[src/rtl/regfile_arb_pkg.sv]
// Shared widths, FSM state encoding and grant encoding for the register-file
// write arbiter.
package regfile_arb_pkg;

  localparam int REG_W  = 4;
  localparam int DATA_W = 16;

  typedef enum logic [1:0] {
    IDLE    = 2'd0,
    STORE   = 2'd1,
    RELEASE = 2'd2
  } state_e;

  typedef enum logic {
    GNT_ALU = 1'b0,
    GNT_MEM = 1'b1
  } grant_e;

endpackage

[src/rtl/regfile_write_arbiter_if.sv]
// Writeback request/ack signals of the ALU and MEM paths plus the single
// register-file write port, as seen by the arbiter (master) and its environment (slave).
interface regfile_write_arbiter_if;
  import regfile_arb_pkg::*;

  logic              aluReq;
  logic [REG_W-1:0]  aluReg;
  logic [DATA_W-1:0] aluVal;
  logic              aluAck;
  logic              memReq;
  logic [REG_W-1:0]  memReg;
  logic [DATA_W-1:0] memVal;
  logic              memAck;
  logic [REG_W-1:0]  destReg;
  logic [DATA_W-1:0] destVal;
  logic              storeNow;
  logic              storeDone;
  logic              busy;
  logic              err;

  modport master (
    input  aluReq, aluReg, aluVal, memReq, memReg, memVal, storeDone,
    output aluAck, memAck, destReg, destVal, storeNow, busy, err
  );

  modport slave (
    output aluReq, aluReg, aluVal, memReq, memReg, memVal, storeDone,
    input  aluAck, memAck, destReg, destVal, storeNow, busy, err
  );

endinterface

[src/rtl/regfile_write_arbiter_rr_arbiter2.sv]
// Combinational two-way winner select between the ALU and MEM writeback sources,
// either round-robin on lastGrant or fixed with the ALU on top.
module rr_arbiter2
  import regfile_arb_pkg::*;
#(
  parameter int PRIORITY_MODE = 0
) (
  input  logic   aluReq_i,
  input  logic   memReq_i,
  input  grant_e lastGrant_i,
  output logic   valid_o,
  output grant_e winner_o
);

  always_comb begin
    valid_o  = aluReq_i | memReq_i;
    winner_o = GNT_ALU;
    if (aluReq_i && memReq_i) begin
      // In round-robin mode a tie goes to whoever was not served last.
      if (PRIORITY_MODE == 0 && lastGrant_i == GNT_ALU) begin
        winner_o = GNT_MEM;
      end
    end else if (memReq_i) begin
      winner_o = GNT_MEM;
    end
  end

endmodule

[src/rtl/regfile_write_arbiter.sv]
// Shares the register-file write port between the ALU and MEM writeback paths:
// IDLE/STORE/RELEASE handshake FSM, destination latch and store timeout.
module regfile_write_arbiter
  import regfile_arb_pkg::*;
#(
  parameter int PRIORITY_MODE = 0,
  parameter int STORE_TIMEOUT = 15
) (
  input logic clk,
  input logic rst,
  regfile_write_arbiter_if.master bus
);

  localparam logic [3:0] TIMEOUT_CNT = 4'(STORE_TIMEOUT);
  localparam bit         TIMEOUT_EN  = (STORE_TIMEOUT != 0);

  state_e            state_q, state_d;
  grant_e            grant_q, grant_d;
  grant_e            lastGrant_q, lastGrant_d;
  logic [REG_W-1:0]  destReg_q, destReg_d;
  logic [DATA_W-1:0] destVal_q, destVal_d;
  logic              aluAck_q, aluAck_d;
  logic              memAck_q, memAck_d;
  logic              err_q, err_d;
  logic [3:0]        cnt_q, cnt_d;

  logic   reqValid;
  grant_e winner;

  rr_arbiter2 #(.PRIORITY_MODE(PRIORITY_MODE)) u_arb (
    .aluReq_i    (bus.aluReq),
    .memReq_i    (bus.memReq),
    .lastGrant_i (lastGrant_q),
    .valid_o     (reqValid),
    .winner_o    (winner)
  );

  always_ff @(posedge clk) begin
    if (rst) begin
      state_q     <= IDLE;
      grant_q     <= GNT_ALU;
      lastGrant_q <= GNT_MEM;
      destReg_q   <= '0;
      destVal_q   <= '0;
      aluAck_q    <= 1'b0;
      memAck_q    <= 1'b0;
      err_q       <= 1'b0;
      cnt_q       <= '0;
    end else begin
      state_q     <= state_d;
      grant_q     <= grant_d;
      lastGrant_q <= lastGrant_d;
      destReg_q   <= destReg_d;
      destVal_q   <= destVal_d;
      aluAck_q    <= aluAck_d;
      memAck_q    <= memAck_d;
      err_q       <= err_d;
      cnt_q       <= cnt_d;
    end
  end

  always_comb begin
    state_d     = state_q;
    grant_d     = grant_q;
    lastGrant_d = lastGrant_q;
    destReg_d   = destReg_q;
    destVal_d   = destVal_q;
    aluAck_d    = 1'b0;
    memAck_d    = 1'b0;
    err_d       = err_q;
    cnt_d       = cnt_q;
    case (state_q)
      IDLE: begin
        if (reqValid) begin
          destReg_d   = (winner == GNT_ALU) ? bus.aluReg : bus.memReg;
          destVal_d   = (winner == GNT_ALU) ? bus.aluVal : bus.memVal;
          grant_d     = winner;
          lastGrant_d = winner;
          cnt_d       = '0;
          state_d     = STORE;
        end
      end
      STORE: begin
        // A timed-out write is acknowledged as if it completed; err records the loss.
        if (bus.storeDone || (TIMEOUT_EN && cnt_q == TIMEOUT_CNT)) begin
          state_d  = RELEASE;
          aluAck_d = (grant_q == GNT_ALU);
          memAck_d = (grant_q == GNT_MEM);
          if (!bus.storeDone) begin
            err_d = 1'b1;
          end
        end else begin
          cnt_d = cnt_q + 4'd1;
        end
      end
      RELEASE: begin
        if (!bus.storeDone) begin
          state_d = IDLE;
        end
      end
      default: state_d = IDLE;
    endcase
  end

  assign bus.storeNow = (state_q == STORE);
  assign bus.busy     = (state_q != IDLE);
  assign bus.destReg  = destReg_q;
  assign bus.destVal  = destVal_q;
  assign bus.aluAck   = aluAck_q;
  assign bus.memAck   = memAck_q;
  assign bus.err      = err_q;

endmodule

[src/flat_wrapper.sv]
// flat-port wrapper written by rule: the top's interface ports become plain ports
module regfile_write_arbiter_flat import regfile_arb_pkg::*;
#(
  parameter int PRIORITY_MODE = 0,
  parameter int STORE_TIMEOUT = 15
)
  (clk, rst, bus_aluReq, bus_aluReg, bus_aluVal, bus_memReq, bus_memReg, bus_memVal, bus_storeDone, bus_aluAck, bus_memAck, bus_destReg, bus_destVal, bus_storeNow, bus_busy, bus_err);
  regfile_write_arbiter_if bus_i ();
  input logic clk;
  input logic rst;
  input wire logic [$bits(bus_i.aluReq)-1:0] bus_aluReq;
  input wire logic [$bits(bus_i.aluReg)-1:0] bus_aluReg;
  input wire logic [$bits(bus_i.aluVal)-1:0] bus_aluVal;
  input wire logic [$bits(bus_i.memReq)-1:0] bus_memReq;
  input wire logic [$bits(bus_i.memReg)-1:0] bus_memReg;
  input wire logic [$bits(bus_i.memVal)-1:0] bus_memVal;
  input wire logic [$bits(bus_i.storeDone)-1:0] bus_storeDone;
  output wire logic [$bits(bus_i.aluAck)-1:0] bus_aluAck;
  output wire logic [$bits(bus_i.memAck)-1:0] bus_memAck;
  output wire logic [$bits(bus_i.destReg)-1:0] bus_destReg;
  output wire logic [$bits(bus_i.destVal)-1:0] bus_destVal;
  output wire logic [$bits(bus_i.storeNow)-1:0] bus_storeNow;
  output wire logic [$bits(bus_i.busy)-1:0] bus_busy;
  output wire logic [$bits(bus_i.err)-1:0] bus_err;
  assign bus_i.aluReq = bus_aluReq;
  assign bus_i.aluReg = bus_aluReg;
  assign bus_i.aluVal = bus_aluVal;
  assign bus_i.memReq = bus_memReq;
  assign bus_i.memReg = bus_memReg;
  assign bus_i.memVal = bus_memVal;
  assign bus_i.storeDone = bus_storeDone;
  assign bus_aluAck = bus_i.aluAck;
  assign bus_memAck = bus_i.memAck;
  assign bus_destReg = bus_i.destReg;
  assign bus_destVal = bus_i.destVal;
  assign bus_storeNow = bus_i.storeNow;
  assign bus_busy = bus_i.busy;
  assign bus_err = bus_i.err;
  regfile_write_arbiter #(.PRIORITY_MODE(PRIORITY_MODE), .STORE_TIMEOUT(STORE_TIMEOUT)) u_core (.clk(clk), .rst(rst), .bus(bus_i));
endmodule
[config.mk]
export PLATFORM = ihp-sg13g2
export DESIGN_NAME = regfile_write_arbiter_flat
export DESIGN_NICKNAME = d
export VERILOG_FILES = /design/src/rtl/regfile_arb_pkg.sv /design/src/rtl/regfile_write_arbiter_if.sv /design/src/rtl/regfile_write_arbiter_rr_arbiter2.sv /design/src/rtl/regfile_write_arbiter.sv /design/src/flat_wrapper.sv
export SDC_FILE = /design/constraint.sdc
export NUM_CORES = 1
export LEC_CHECK = 0
export BUFFER_PORTS_ARGS = -buffer_cell sg13g2_buf_2
export CAP_MARGIN = 10
export CELL_PAD_IN_SITES_DETAIL_PLACEMENT = 1
export CELL_PAD_IN_SITES_GLOBAL_PLACEMENT = 2
export CORE_MARGIN = 22
export CORE_UTILIZATION = 33
export DETAILED_ROUTE_END_ITERATION = 10
export MAX_ROUTING_LAYER = Metal4
export PLACE_DENSITY_LB_ADDON = 0.05
export SETUP_SLACK_MARGIN = 0.5
export SKIP_LAST_GASP = 1
export SLEW_MARGIN = 10
export SYNTH_ARGS = -nofsm -noshare
export SYNTH_HDL_FRONTEND = slang
export SYNTH_HIERARCHICAL = 1
export SYNTH_SLANG_ARGS = --single-unit
[constraint.sdc]
create_clock -name clk -period 1.45 [get_ports clk]
set_clock_uncertainty 0.05 [all_clocks]
set_input_delay 0.29 -clock clk [delete_from_list [all_inputs] [get_ports clk]]
set_output_delay 0.29 -clock clk [all_outputs]
set_load 0.02 [all_outputs]
-- Word level (Yosys, flattened, before mapping)
Cells that the tools add are included.
- reduce and logical (&&, ||, !) cells: 10
- add/subtract/negate cells: 1
- multiplexer cells: 12
- eq/ne operators: 7
- bitwise gates (word level): 5
- operators by type and width (operator ; number):
    2-to-1 mux 16 bit ; 1
    2-to-1 mux 4 bit ; 3
    AND reduction 3 bit ; 3
    case mux 4 bit (2 select lines) ; 1
    2-to-1 mux 2 bit ; 3
    case mux 2 bit (3 select lines) ; 1
    adder 4 x 1 -> 4 bit (second input constant) ; 1
    equality test 4 bit (second input constant) ; 1
    inequality test 2 x 1 -> 1 bit (second input constant) ; 2
    inequality test 2 bit (second input constant) ; 2
    inverter 1 bit ; 4
    nonzero test 2 bit ; 2
    2-to-1 mux 1 bit ; 3
    OR reduction 3 bit ; 1
    equality test 2 x 1 -> 1 bit (second input constant) ; 1
    equality test 2 bit (second input constant) ; 1
    zero test 2 bit ; 1
    AND reduction 2 bit ; 1
    logical AND 1 bit ; 1
    logical OR 1 bit ; 1
    bitwise OR 1 bit ; 1
- bits in registers: 31
- logic and storage cells: 44

-- Depth between registers and ports, before layout
Gate-level depths: netlist of the first run.
- word-level depth: 4
- mapped depth: 6
- depth with buffers taken out: 5

-- Hierarchy
Netlist of the first run, hierarchy kept.
- modules (own cells, without submodules) (module ; area an instance (sq um) ; cells an instance ; sequential area each (sq um) ; instances):
    regfile_write_arbiter ; 2883.0 ; 166 ; 1518.7 ; 1
    rr_arbiter2 ; 23.6 ; 3 ; 0.0 ; 1

-- Worst setup path after synthesis of the first run
OpenSTA, ideal clock, no wires.
- path kind: in2reg
- from: input bus_memReq
- to: register u_core.destReg_q[2], in the netlist u_core/bus.destReg[2]
- cell stages on the path: 6
- required time: 1.274 ns
- path slack: 0.418 ns
- data arrival time: 0.856 ns
- library setup time: 0.126 ns
- path through: inv_1 a21oi_1 buf_2 mux2_1 nor2_1 nor3_1
- cells in the longest elaborated chain, start to end: 3
- elaborated cells between the ends (all ways): 6
- classes of those cells: 3 x mux; 1 x bitwise; 2 x reduce/logical
- RTL lines (element ; RTL line ; text):
    start, declared ; flat_wrapper.sv:14 ; input wire logic [$bits(bus_i.memReq)-1:0] bus_memReq;
    2-to-1 mux 1 bit / logical AND 1 bit (equally long branches) ; regfile_write_arbiter_rr_arbiter2.sv:23, regfile_write_arbiter_rr_arbiter2.sv:18 ;
    2-to-1 mux 1 bit * ; regfile_write_arbiter_rr_arbiter2.sv:18 ; if (aluReq_i && memReq_i) begin
    via u_core.winner ; regfile_write_arbiter.sv:28 ; grant_e winner;
    2-to-1 mux 4 bit * ; regfile_write_arbiter.sv:75 ; destReg_d = (winner == GNT_ALU) ? bus.aluReg : bus.memReg;
    end signal, assigned ; regfile_write_arbiter.sv:53 ; destReg_q <= destReg_d;
    end, declared ; regfile_write_arbiter.sv:20 ; logic [REG_W-1:0] destReg_q, destReg_d;
Mark *: on every way through the listed nets, which the timed path passes. The rest lies on a longest branch.
A chain may end at the register's enable or synchronous reset.

-- Worst setup path in the final report of the first run
- from: register u_core.state_q[1]
- to: output bus_storeNow
- cells in the longest elaborated chain, start to end: 1
- RTL lines (element ; RTL line ; text):
    start, declared ; regfile_write_arbiter.sv:17 ; state_e state_q, state_d;
    start signal, assigned ; regfile_write_arbiter.sv:50 ; state_q <= state_d;
    equality test 2 x 1 -> 1 bit ; regfile_write_arbiter.sv:105 ; assign bus.storeNow = (state_q == STORE);
    end, declared ; flat_wrapper.sv:22 ; output wire logic [$bits(bus_i.storeNow)-1:0] bus_storeNow;
Every way passes these cells.

==> results by group, run 1 <==
Run status
  – Status: completed

Timing
  – RSZ-0062 raised after global routing: yes
  – Setup TNS: 0 ps
  – Fmax: 1.02 GHz
  – Max-slew violation count: 0
  – Tmin final: between 900 and 1000 ps
  – Worst Max-Slew Pin Slew: roughly 170 ps
  – Crit share post-route: 0.679
  – Final count of hold timing violations: 0
  – Slew margin rel.: 0.932
  – Final setup viols: 0
  – Max-fanout violation count: 0

Placement
  – Routability cong.: 0.695
  – # port buffers: 69
  – Post-DP HPWL: about 5500 um

Floorplanning
  – Core box area: between 8000 and 9000 um^2
  – Die X: around 140 um
  – Initial core utilization: 0.342
  – Row count: 24
  – Tap cell count: 0
  – I/O pin count: 70
  – Die area: around 19000 um^2
  – Die Span Y: 138 um

Worst setup path
  – Worst r2r src: u_core/state_q[1]$_SDFFE_PP0P_
  – R2R Path End: u_core/cnt_q[0]$_SDFFE_PP0P_
  – Crit path DAT: roughly 640 ps
  – Reg-to-reg slack, setup: ~520 ps
  – CP Launch Point: u_core/state_q[1]$_SDFFE_PP0P_
  – CP endpoint kind: output pin
  – WP data required: about 1100 ps
  – Worst Setup Start Kind: flip-flop
  – CP Capture Point: bus_storeNow
  – CP Class: flip-flop to output pin
  – CP max FO: 3
  – Reg2Reg Depth: 6

Cells and area
  – ANT cells: 0
  – Fin util: 0.489
  – # nets final: about 340
  – Area delta synth->final: 42.9%
  – Fraction of layout cells with a size suffix above 1: 0.404
  – Area of the multi-input gates: ~1300 um^2
  – Sequential Area: between 1500 and 2000 um^2
  – # fillers: 600

Clock network
  – Clock sinks: 31
  – CTS tree: built
  – CTS buffer count: 9
  – Worst skew pair latency: 220 ps
  – Max clock buf depth: 2
  – Root buffer cell: buf_4
  – Htree depth: 3
  – Worst-path clk slew: roughly 40 ps
  – Hold buffers post-CTS: 0

Yosys
  – Mux share of post-synthesis cell area: 0.125
  – Netlist cell types: 26
  – Sequential share of the synthesized area: 0.522
  – Number of synthesized register bits: 31
  – Simple-Gate Fraction of Synth Area: 0.259
  – Compound-cell area share of the yosys netlist: 0.0349
  – Syn avg cell area: 17.2 um^2
  – Total number of yosys warnings: 5
  – Largest family of logic cells by synthesized area: simple AND/OR/NAND/NOR gates
  – XOR/XNOR Fraction of Synth Area: 0
  – Mapped Area: a little under 3000 um^2
  – Cell count after synthesis: around 170

Drt
  – Vias: 1429
  – ANT nets after route: 0
  – Vias per cell: slightly below 5
  – Drt first pass iters: 4
  – Avg WL per Cell: roughly 24 um
  – Post-route DRC violation count: 0
  – WL final: 6920 um
  – Initial DRC count: 31

Hold path
  – Hold Crit Class: primary input to flip-flop

Global routing
  – GR Overflow Total: 0
  – First-pass GRT wire length: around 11000 um
  – Initial antenna violation count: 0
  – Vias in the first global route: 1621
  – Pin count of the biggest net entering global routing: 9
  – GRT Util Overall: 0.0719

Pwr
  – PD cells: 511 nW/um^2
  – Worst VDD drop: 0.00396 V
  – LEAKAGE: 270 nW
  – Total power: ~2.1 mW

Flow run
  – # Max-Cap Violations: 0
## synthesized netlist by cell type, drive strengths merged
master  instances  share of area
nand2b          3          0.011
nand3           2         0.0062
nand4           2         0.0075
nand2           8          0.021
o21ai           2         0.0062
nor3           22          0.069
buf             9          0.042
nor2           47           0.12
nand3b          1         0.0044
or2             2         0.0062
and4            1         0.0050
mux2           20           0.12
inv             7          0.014
or3             1         0.0050
tiehi           1         0.0025
a22oi           1         0.0037
a21oi           8          0.025
and2            1         0.0037
dfrbpq         31           0.52
## per-layer routing
layer	wire [um]	GRT usage	vias up	share of wire
Metal5	0	-	-	0
Metal4	26	0	0	0.0038
Metal3	3070	0.0821	4	0.44
Metal2	3830	0.130	620	0.55
Metal1	-	-	805	-
## placed cells by master, fill, tap and decap left out, drive strengths merged
cell type and count:
o21ai 2, and4 1, or3 1, nand4 2, tiehi 31, nand3b 1, mux2 20, or2 2
nand2 8, nand3 2, nand2b 3, buf 101, a22oi 1, inv 8, dfrbpq 31, nor3 22
a21oi 8, nor2 47, and2 1
## power breakdown
group | switching, mW | internal [mW] | total, mW
sequential | 0.0263 | 1.25 | 1.28
clock | 0.201 | 0.228 | 0.429
combinational | 0.205 | 0.210 | 0.415
total | 0.432 | 1.69 | 2.12
## worst min path at each step
stage                                      from                                   to  slack (ps)  cells after the start
global placement    u_core/grant_q$_SDFFE_PP0P_         u_core/bus.aluAck$_SDFF_PP0_         210                      1
global route                                rst  u_core/bus.destVal[14]$_SDFFE_PP0P_         190                      2
CTS                                         rst  u_core/bus.destVal[14]$_SDFFE_PP0P_         190                      2
detailed placement  u_core/grant_q$_SDFFE_PP0P_         u_core/bus.aluAck$_SDFF_PP0_         220                      1
floorplan           u_core/grant_q$_SDFFE_PP0P_         u_core/bus.aluAck$_SDFF_PP0_         190                      1
finish                                      rst  u_core/bus.destVal[14]$_SDFFE_PP0P_         190                      2
## cell families (layout without fill, tap and decap cells)
logic type             Yosys count  after routing
muxes                           20             20
buffers and inverters           16            109
and+or+nand+nor                 90             90
other                            1             31
AOI/OAI and AO/OA               11             11
DFF                             31             31
## per-stage QoR
| stage | hold slack, ps | setup WS, ps | cells | cell area, um^2 |
|---|---|---|---|---|
| final | 193 | 466 | 292 | 4150 |
| after floorplan | 194 | 489 | 199 | 3140 |
| after CTS | 193 | 449 | 286 | 3950 |
| after global placement | 214 | 229 | 272 | 3740 |
| after global routing | 188 | 411 | 292 | 4150 |
| after detailed placement | 222 | 188 | 272 | 3740 |
## final cells by class
cell class,instances,area share
tie cells,31,0.0541
clock buffers,9,0.0314
repair buffers,92,0.223
multi-input cells,121,0.313
flip-flops and latches,31,0.367
clock inverters,1,0.00131
inverters,7,0.0100
## sequential cells by signal, summed over array words and instances (netlist names)
| name | cells |
|---|---|
| u_core/state_q | 2 |
| u_core/grant_q | 1 |
| u_core/bus.memAck | 1 |
| u_core/lastGrant_q | 1 |
| u_core/cnt_q | 4 |
| u_core/bus.destReg | 4 |
| u_core/bus.aluAck | 1 |
| u_core/bus.err | 1 |
| u_core/bus.destVal | 16 |
## repair_timing
| action | in CTS | in global routing |
|---|---|---|
| setup endpoints to repair | 20 | 25 |
| setup buffers | 4 | 6 |
| pin swaps | 2 | 14 |
| gates resized for setup | 11 | 31 |
## critical path: stages (launching register included)
cell and delay (ps):
dfrbpq_2 190, nand2b_2 120, inv_2 40, buf_8 70
Power figures use the tool's default switching activity.
==> run 2, diff against run 1 <==
- ABC_AREA: default -> 1
- CORE_UTILIZATION: 33 -> 27
- clock period: 1.45 -> 0.9 ns (I/O delays scaled with it)
==> results by group, run 2 <==
Timing
  – Crit share post-route: 1.05
  – Final count of hold timing violations: 0 (unchanged)
  – Final setup viols: 14 (was 0)
  – Max-fanout violation count: 0 (unchanged)
  – Final WS setup: -49.5 ps (was 466 ps)
  – Max-slew violation count: 0 (unchanged)
  – Hold slack: 126 ps (was 193 ps)
  – RSZ-0062 raised after global routing: yes (unchanged)
  – Tmin final: roughly 950 ps
  – Slew margin rel.: 0.923 (was 0.932)
  – Fmax: about 1.1 GHz
  – Worst Max-Slew Pin Slew: 193 ps (was 171 ps)

Yosys
  – Area share of the largest cell type after synthesis: 0.539 (was 0.522)
  – Total number of yosys warnings: 5 (unchanged)
  – Most common library cells after synthesis: a21oi_1 (47), dfrbpq_1 (31), nor2b_1 (21) (was nor2_1 (45), dfrbpq_1 (31), nor3_1 (22))
  – Top cells by area, synth: dfrbpq_1 (54%), a21oi_1 (15%), nor2b_1 (6.8%) (was dfrbpq_1 (52%), mux2_1 (12%), nor2_1 (11%))
  – Cell count after synthesis: 172 (was 169)
  – Top FF cell, synth: dfrbpq_1 (unchanged)
  – Synth area leader: dfrbpq_1 (unchanged)
  – Mapped Area: 2820 um^2 (was 2910 um^2)
  – Count leader, synth: a21oi_1 (was nor2_1)
  – Netlist cell types: 22 (was 26)
  – Number of synthesized register bits: 31 (unchanged)
  – Syn avg cell area: 16.4 um^2 (was 17.2 um^2)
  – Sequential share of the synthesized area: 0.539 (was 0.522)

Global routing
  – First-pass GRT wire length: 11400 um (was 10600 um)
  – Vias in the first global route: 1735 (was 1621)
  – GRT Max-Usage Layer: Metal2 (unchanged)
  – Metal4 usage: 0 (unchanged)
  – Initial antenna violation count: 0 (unchanged)
  – Metal2 Use GR: 0.132 (was 0.130)
  – Pin count of the biggest net entering global routing: 9 (unchanged)
  – GRT Util Overall: 0.0685 (was 0.0719)
  – GR Overflow Total: 0 (unchanged)
  – Metal3 Use GR: 0.0721 (was 0.0821)

Clock network
  – Max clock buf depth: 2 (unchanged)
  – Htree depth: 3 (unchanged)
  – CTS tree: built (unchanged)
  – Hold buffers post-CTS: 0 (unchanged)
  – CTS buffer count: 9 (unchanged)
  – Clock sinks: 31 (unchanged)
  – Root buffer cell: buf_4 (unchanged)
  – Worst-path clk slew: 40 ps (about the same)
  – Worst skew pair latency: 220 ps (about the same)

Run status
  – Status: finished, violations left (was completed)
  – Failing checks: setup timing

Pwr
  – Worst VDD drop: 0.0120 V (was 0.00396 V)
  – LEAKAGE: 332 nW (was 270 nW)
  – PD cells: 772 nW/um^2 (was 511 nW/um^2)

Worst setup path
  – CP endpoint kind: flip-flop (was output pin)
  – CP Class: flip-flop to flip-flop (was flip-flop to output pin)
  – Critical path cell sequence: nand2b_2, nor2b_2, buf_2, buf_8, buf_2, o21ai_1, a21oi_1 (was nand2b_2, inv_2, buf_8)
  – CP max FO: 4 (was 3)
  – WP data required: 940 ps (was 1110 ps)
  – Worst Setup Start Kind: flip-flop (unchanged)
  – Slowest cell delay on critical path: 190 ps (about the same)
  – Crit path DAT: 990 ps (was 640 ps)
  – Most used cell, CP: buf_2
  – Slowest-stage cell, CP: dfrbpq_2 (unchanged)

Placement
  – Routability cong.: 0.673 (was 0.695)
  – # port buffers: 69 (unchanged)
  – Placed cell count: 293 (was 272)
  – Post-DP HPWL: 5930 um (was 5540 um)

Cells and area
  – Max reg flops: 16 (unchanged)
  – Area delta synth->final: 75.5% (was 42.9%)
  – # nets final: 379 (was 338)
  – Fraction of layout cells with a size suffix above 1: 0.451 (was 0.404)
  – # fillers: 686 (was 600)
  – Sequential Area: 1570 um^2 (was 1530 um^2)
  – ANT cells: 0 (unchanged)
  – Commonest non-fill, non-tap cells in the layout: buf_2 (53), buf_1 (44), a21oi_1 (42) (was buf_2 (71), nor2_1 (35), tiehi (31))
  – Commonest non-fill, non-tap cell in the layout: buf_2 (unchanged)
  – Finished Layout Cells: 337 (was 292)
  – Area of the multi-input gates: 1140 um^2 (was 1300 um^2)

Drt
  – WL final: 7490 um (was 6920 um)
  – Avg WL per Cell: 22.2 um (was 23.7 um)
  – Vias per cell: 4.61 (was 4.89)
  – Initial DRC count: 64 (was 31)
  – Vias: 1553 (was 1429)
  – Post-route DRC violation count: 0 (unchanged)
  – ANT nets after route: 0 (unchanged)
  – Drt first pass iters: 4 (unchanged)

Flow run
  – # Max-Cap Violations: 0 (unchanged)

Floorplanning
  – Core box area: 10000 um^2 (was 8490 um^2)
  – Row count: 26 (was 24)
  – I/O pin count: 70 (unchanged)
  – Die X: 146 um (was 138 um)
  – Die area: 21400 um^2 (was 19000 um^2)
  – Initial core utilization: 0.282 (was 0.342)
  – Tap cell count: 0 (unchanged)
  – Die Span Y: 146 um (was 138 um)

Hold path
  – Hold Crit Class: primary input to flip-flop (unchanged)
-- run 2: what timing repair did --
| action | in CTS | in global routing |
|---|---|---|
| gates resized for setup | 46 | 6 |
| cloned | 0 | 0 |
| pin swaps | 5 | 8 |
| endpoints found under the setup margin | 56 | 56 |
| setup buffers | 19 | 11 |
-- run 2: logic make-up after synthesis --
family                 count (synthesis)  synth area share
AO/OA/AOI/OAI                         69             0.226
buffers and inverters                 20            0.0701
flip-flops                            31             0.539
other                                  1           0.00257
AND/OR/NAND/NOR                       51             0.163
-- run 2: power breakdown --
part	internal (mW)	switching (mW)	total, mW
Clock	0.418	0.344	0.763
Combinational	0.570	0.374	0.944
Sequential	2.05	0.0646	2.12
Total	3.04	0.783	3.82
-- run 2: routing by layer --
| layer | wire [um] | up-vias |
|---|---|---|
| Metal2 | 4500 | 647 |
| Metal3 | 2980 | 2 |
| Metal1 | - | 904 |
| Metal5 | 0 | - |
| Metal4 | 5 | 0 |
-- run 2: stage by stage --
stage,power (mW),setup TNS (ps),setup WS [ps],cell area (um^2),util
after CTS,3.83,-238,-31.9,4830,0.483
after detailed placement,2.76,-887,-51.8,4030,0.403
after floorplan,2.45,0,38.1,3120,-
final,3.82,-246,-49.5,4950,0.495
after global placement,2.76,-817,-89.2,4030,0.403
after global routing,4.00,-2030,-103,4950,0.495
-- run 2: final cells by class --
cell class	instances	share of cell area
tie cells	31	0.0455
clock inverters	1	0.00110
multi-input cells	120	0.231
inverters	8	0.0136
flip-flops and latches	31	0.317
clock buffers	13	0.0323
repair buffers	133	0.360
-- run 2: worst max-delay path: cells and delay by family (launching register included) --
| family | cells | cell delay, ps |
|---|---|---|
| compound gates | 2 | 130 |
| buf+inv | 3 | 260 |
| flops | 1 | 190 |
| simple gates | 2 | 190 |
-- run 2: path summary, 6_finish.rpt --
path / start / to / slack (ps) / cells past startpoint
max: u_core/state_q[1]$_SDFFE_PP0P_ / u_core/bus.destVal[15]$_SDFFE_PP0P_ / -50 / 7
min: bus_memVal[12] / u_core/bus.destVal[12]$_SDFFE_PP0P_ / 130 / 3
max reg2reg: u_core/state_q[1]$_SDFFE_PP0P_ / u_core/bus.destVal[15]$_SDFFE_PP0P_ / -50 / 7
min reg2reg: u_core/grant_q$_SDFFE_PP0P_ / u_core/bus.aluAck$_SDFF_PP0_ / 240 / 1
==> run 3, diff against run 2 <==
- CORE_MARGIN: 22 -> 20
==> results by group, run 3 (synthesis results as in run 2) <==
Global routing
  – GRT Util Overall: 0.0756 (was 0.0685)
  – Vias in the first global route: 1812 (was 1735)
  – GR Overflow Total: 0 (unchanged)
  – Pin count of the biggest net entering global routing: 9 (unchanged)
  – First-pass GRT wire length: 11800 um (was 11400 um)
  – Initial antenna violation count: 0 (unchanged)

Worst setup path
  – CP max FO: 5 (was 4)
  – Reg-to-reg slack, setup: -60 ps (was -50 ps)
  – Slowest cell delay on critical path: 210 ps (was 190 ps)
  – CP Class: flip-flop to flip-flop (unchanged)
  – Levels on crit path: 8 (was 7)
  – Crit path DAT: 1020 ps (was 990 ps)
  – Crit path buffers/inverters: 1 (was 3)
  – Reg2Reg Depth: 8 (was 7)
  – R2R Path End: u_core/cnt_q[0]$_SDFFE_PP0P_ (was u_core/bus.destVal[15]$_SDFFE_PP0P_)
  – CP endpoint kind: flip-flop (unchanged)
  – Worst r2r src: u_core/cnt_q[0]$_SDFFE_PP0P_ (was u_core/state_q[1]$_SDFFE_PP0P_)
  – WP data required: 960 ps (was 940 ps)
  – Critical path cell sequence: nand2_2, nor2b_2, nand2_2, nand3_1, buf_1, nand2b_1, nand2_2, a21oi_2 (was nand2b_2, nor2b_2, buf_2, buf_8, buf_2, o21ai_1, a21oi_1)
  – Slowest-stage cell, CP: nand3_1 (was dfrbpq_2)
  – CP Capture Point: u_core/cnt_q[0]$_SDFFE_PP0P_ (was u_core/bus.destVal[15]$_SDFFE_PP0P_)
  – CP top delay family: simple AND/OR/NAND/NOR gates (was buffers and inverters)
  – Worst Setup Start Kind: flip-flop (unchanged)
  – Most used cell, CP: nand2_2 (was buf_2)
  – CP Launch Point: u_core/cnt_q[0]$_SDFFE_PP0P_ (was u_core/state_q[1]$_SDFFE_PP0P_)

Placement
  – Placed cell count: 298 (was 293)
  – Place WS: -81.8 ps (was -51.8 ps)
  – Post-DP HPWL: 5770 um (was 5930 um)
  – Routability cong.: 0.658 (was 0.673)
  – # port buffers: 69 (unchanged)

Timing
  – Worst Max-Slew Pin Slew: 222 ps (was 193 ps)
  – Final count of hold timing violations: 0 (unchanged)
  – Slew margin rel.: 0.911 (was 0.923)
  – Final WS setup: -55.2 ps (was -49.5 ps)
  – Max-slew violation count: 0 (unchanged)
  – Tmin final: 955 ps (was 949 ps)
  – Crit share post-route: 1.06 (was 1.05)
  – Final setup viols: 26 (was 14)
  – Max-fanout violation count: 0 (unchanged)
  – Fmax: 1.05 GHz (about the same)
  – Hold slack: 113 ps (was 126 ps)
  – RSZ-0062 raised after global routing: yes (unchanged)
  – Setup TNS: -618 ps (was -246 ps)

Drt
  – WL final: 7650 um (was 7490 um)
  – ANT nets after route: 0 (unchanged)
  – Post-route DRC violation count: 0 (unchanged)
  – Initial DRC count: 26 (was 64)
  – Drt first pass iters: 2 (was 4)
  – Vias: 1622 (was 1553)
  – Avg WL per Cell: 22.2 um (about the same)
  – Vias per cell: 4.70 (was 4.61)
  – Metal4 WL: 3 um (was 5 um)
  – Metal3 wire len: 2970 um (was 2980 um)
  – Routed Metal2 length: 4680 um (was 4500 um)

Cells and area
  – # fillers: 700 (was 686)
  – Commonest non-fill, non-tap cells in the layout: buf_2 (54), buf_1 (49), a21oi_1 (38) (was buf_2 (53), buf_1 (44), a21oi_1 (42))
  – Fraction of layout cells with a size suffix above 1: 0.470 (was 0.451)
  – Area delta synth->final: 79.2% (was 75.5%)
  – Max reg flops: 16 (unchanged)
  – Commonest non-fill, non-tap cell in the layout: buf_2 (unchanged)
  – Finished Layout Cells: 345 (was 337)
  – ANT cells: 0 (unchanged)
  – # nets final: 387 (was 379)

Floorplanning
  – Core box area: 10000 um^2 (unchanged)
  – Die Span Y: 142 um (was 146 um)
  – I/O pin count: 70 (unchanged)
  – Tap cell count: 0 (unchanged)
  – Row count: 26 (unchanged)
  – Die X: 142 um (was 146 um)
  – Die area: 20200 um^2 (was 21400 um^2)
  – Initial core utilization: 0.282 (unchanged)

Clock network
  – CTS tree: built (unchanged)
  – Worst-path clk slew: 40 ps (about the same)
  – Root buffer cell: buf_4 (unchanged)
  – Worst skew pair latency: 230 ps (was 220 ps)
  – Htree depth: 3 (unchanged)
  – Hold buffers post-CTS: 0 (unchanged)
  – Clock sinks: 31 (unchanged)
  – CTS buffer count: 9 (unchanged)
  – Max clock buf depth: 2 (unchanged)

Pwr
  – Total power: 3.87 mW (was 3.82 mW)
  – Worst VDD drop: 0.00528 V (was 0.0120 V)
  – PD cells: 765 nW/um^2 (was 772 nW/um^2)
  – LEAKAGE: 323 nW (was 332 nW)

Flow run
  – # Max-Cap Violations: 0 (unchanged)

Run status
  – Status: finished, violations left (unchanged)
  – Failing checks: setup timing (unchanged)

Hold path
  – Hold Crit Class: primary input to flip-flop (unchanged)
==> run 3: cell count changes in the layout (fill, tap and decap cells not counted), moves of 2 or more <==
cell	change
buf_4	+2
a21oi_1	-4
a21oi_2	+4
buf_1	+5
==> run 3: final cells by class <==
| type | instances | area [um^2] | area share |
|---|---|---|---|
| Inverter | 8 | 68.9 | 0.0136 |
| Multi-Input combinational cell | 120 | 1170 | 0.232 |
| Clock inverter | 1 | 5.44 | 0.00108 |
| Sequential cell | 31 | 1570 | 0.311 |
| Clock buffer | 13 | 160 | 0.0316 |
| Timing Repair Buffer | 141 | 1850 | 0.367 |
| Tie cell | 31 | 225 | 0.0445 |
==> run 3: worst min path at each step <==
stage          depth (start not counted)                         from                              to
2_1_floorplan                          1                          rst  u_core/state_q[0]$_SDFFE_PP0P_
3_3_place_gp                           1  u_core/grant_q$_SDFFE_PP0P_    u_core/bus.aluAck$_SDFF_PP0_
3_5_place_dp                           1  u_core/grant_q$_SDFFE_PP0P_    u_core/bus.aluAck$_SDFF_PP0_
4_1_cts                                4                          rst    u_core/cnt_q[0]$_SDFFE_PP0P_
5_1_grt                                4                          rst    u_core/cnt_q[0]$_SDFFE_PP0P_
6_report                               4                          rst    u_core/cnt_q[0]$_SDFFE_PP0P_
==> run 3: power by group <==
group / internal, mW / switching, mW / total [mW]
sequential: 2.05 / 0.0654 / 2.12
combinational: 0.585 / 0.390 / 0.976
clock: 0.418 / 0.353 / 0.771
==> run 3: per-stage QoR <==
step           area (um^2)   util
2_1_floorplan         3120      -
3_3_place_gp          4010  0.401
3_5_place_dp          4010  0.401
4_1_cts               4860  0.486
5_1_grt               5050  0.505
6_report              5050  0.505
==> run 3: tightest hold or removal path: stages <==
cell     delay [ps]
buf_2            60
inv_1            60
nand2_2          40
a21oi_2          20
==> run 3: metal layers <==
metal   vias up  global-route usage  part of all wire
Metal1      920                   -                 -
Metal5        -                   -                 0
Metal3        2              0.0790              0.39
Metal2      700               0.147              0.61
Metal4        0                   0           0.00039
==> run 3: repair_timing <==
item	4_1_cts	5_1_grt
gates resized for setup	55	14
setup buffers	19	14
pin swaps	7	4
endpoints found under the setup margin	56	56
gates cloned	0	0
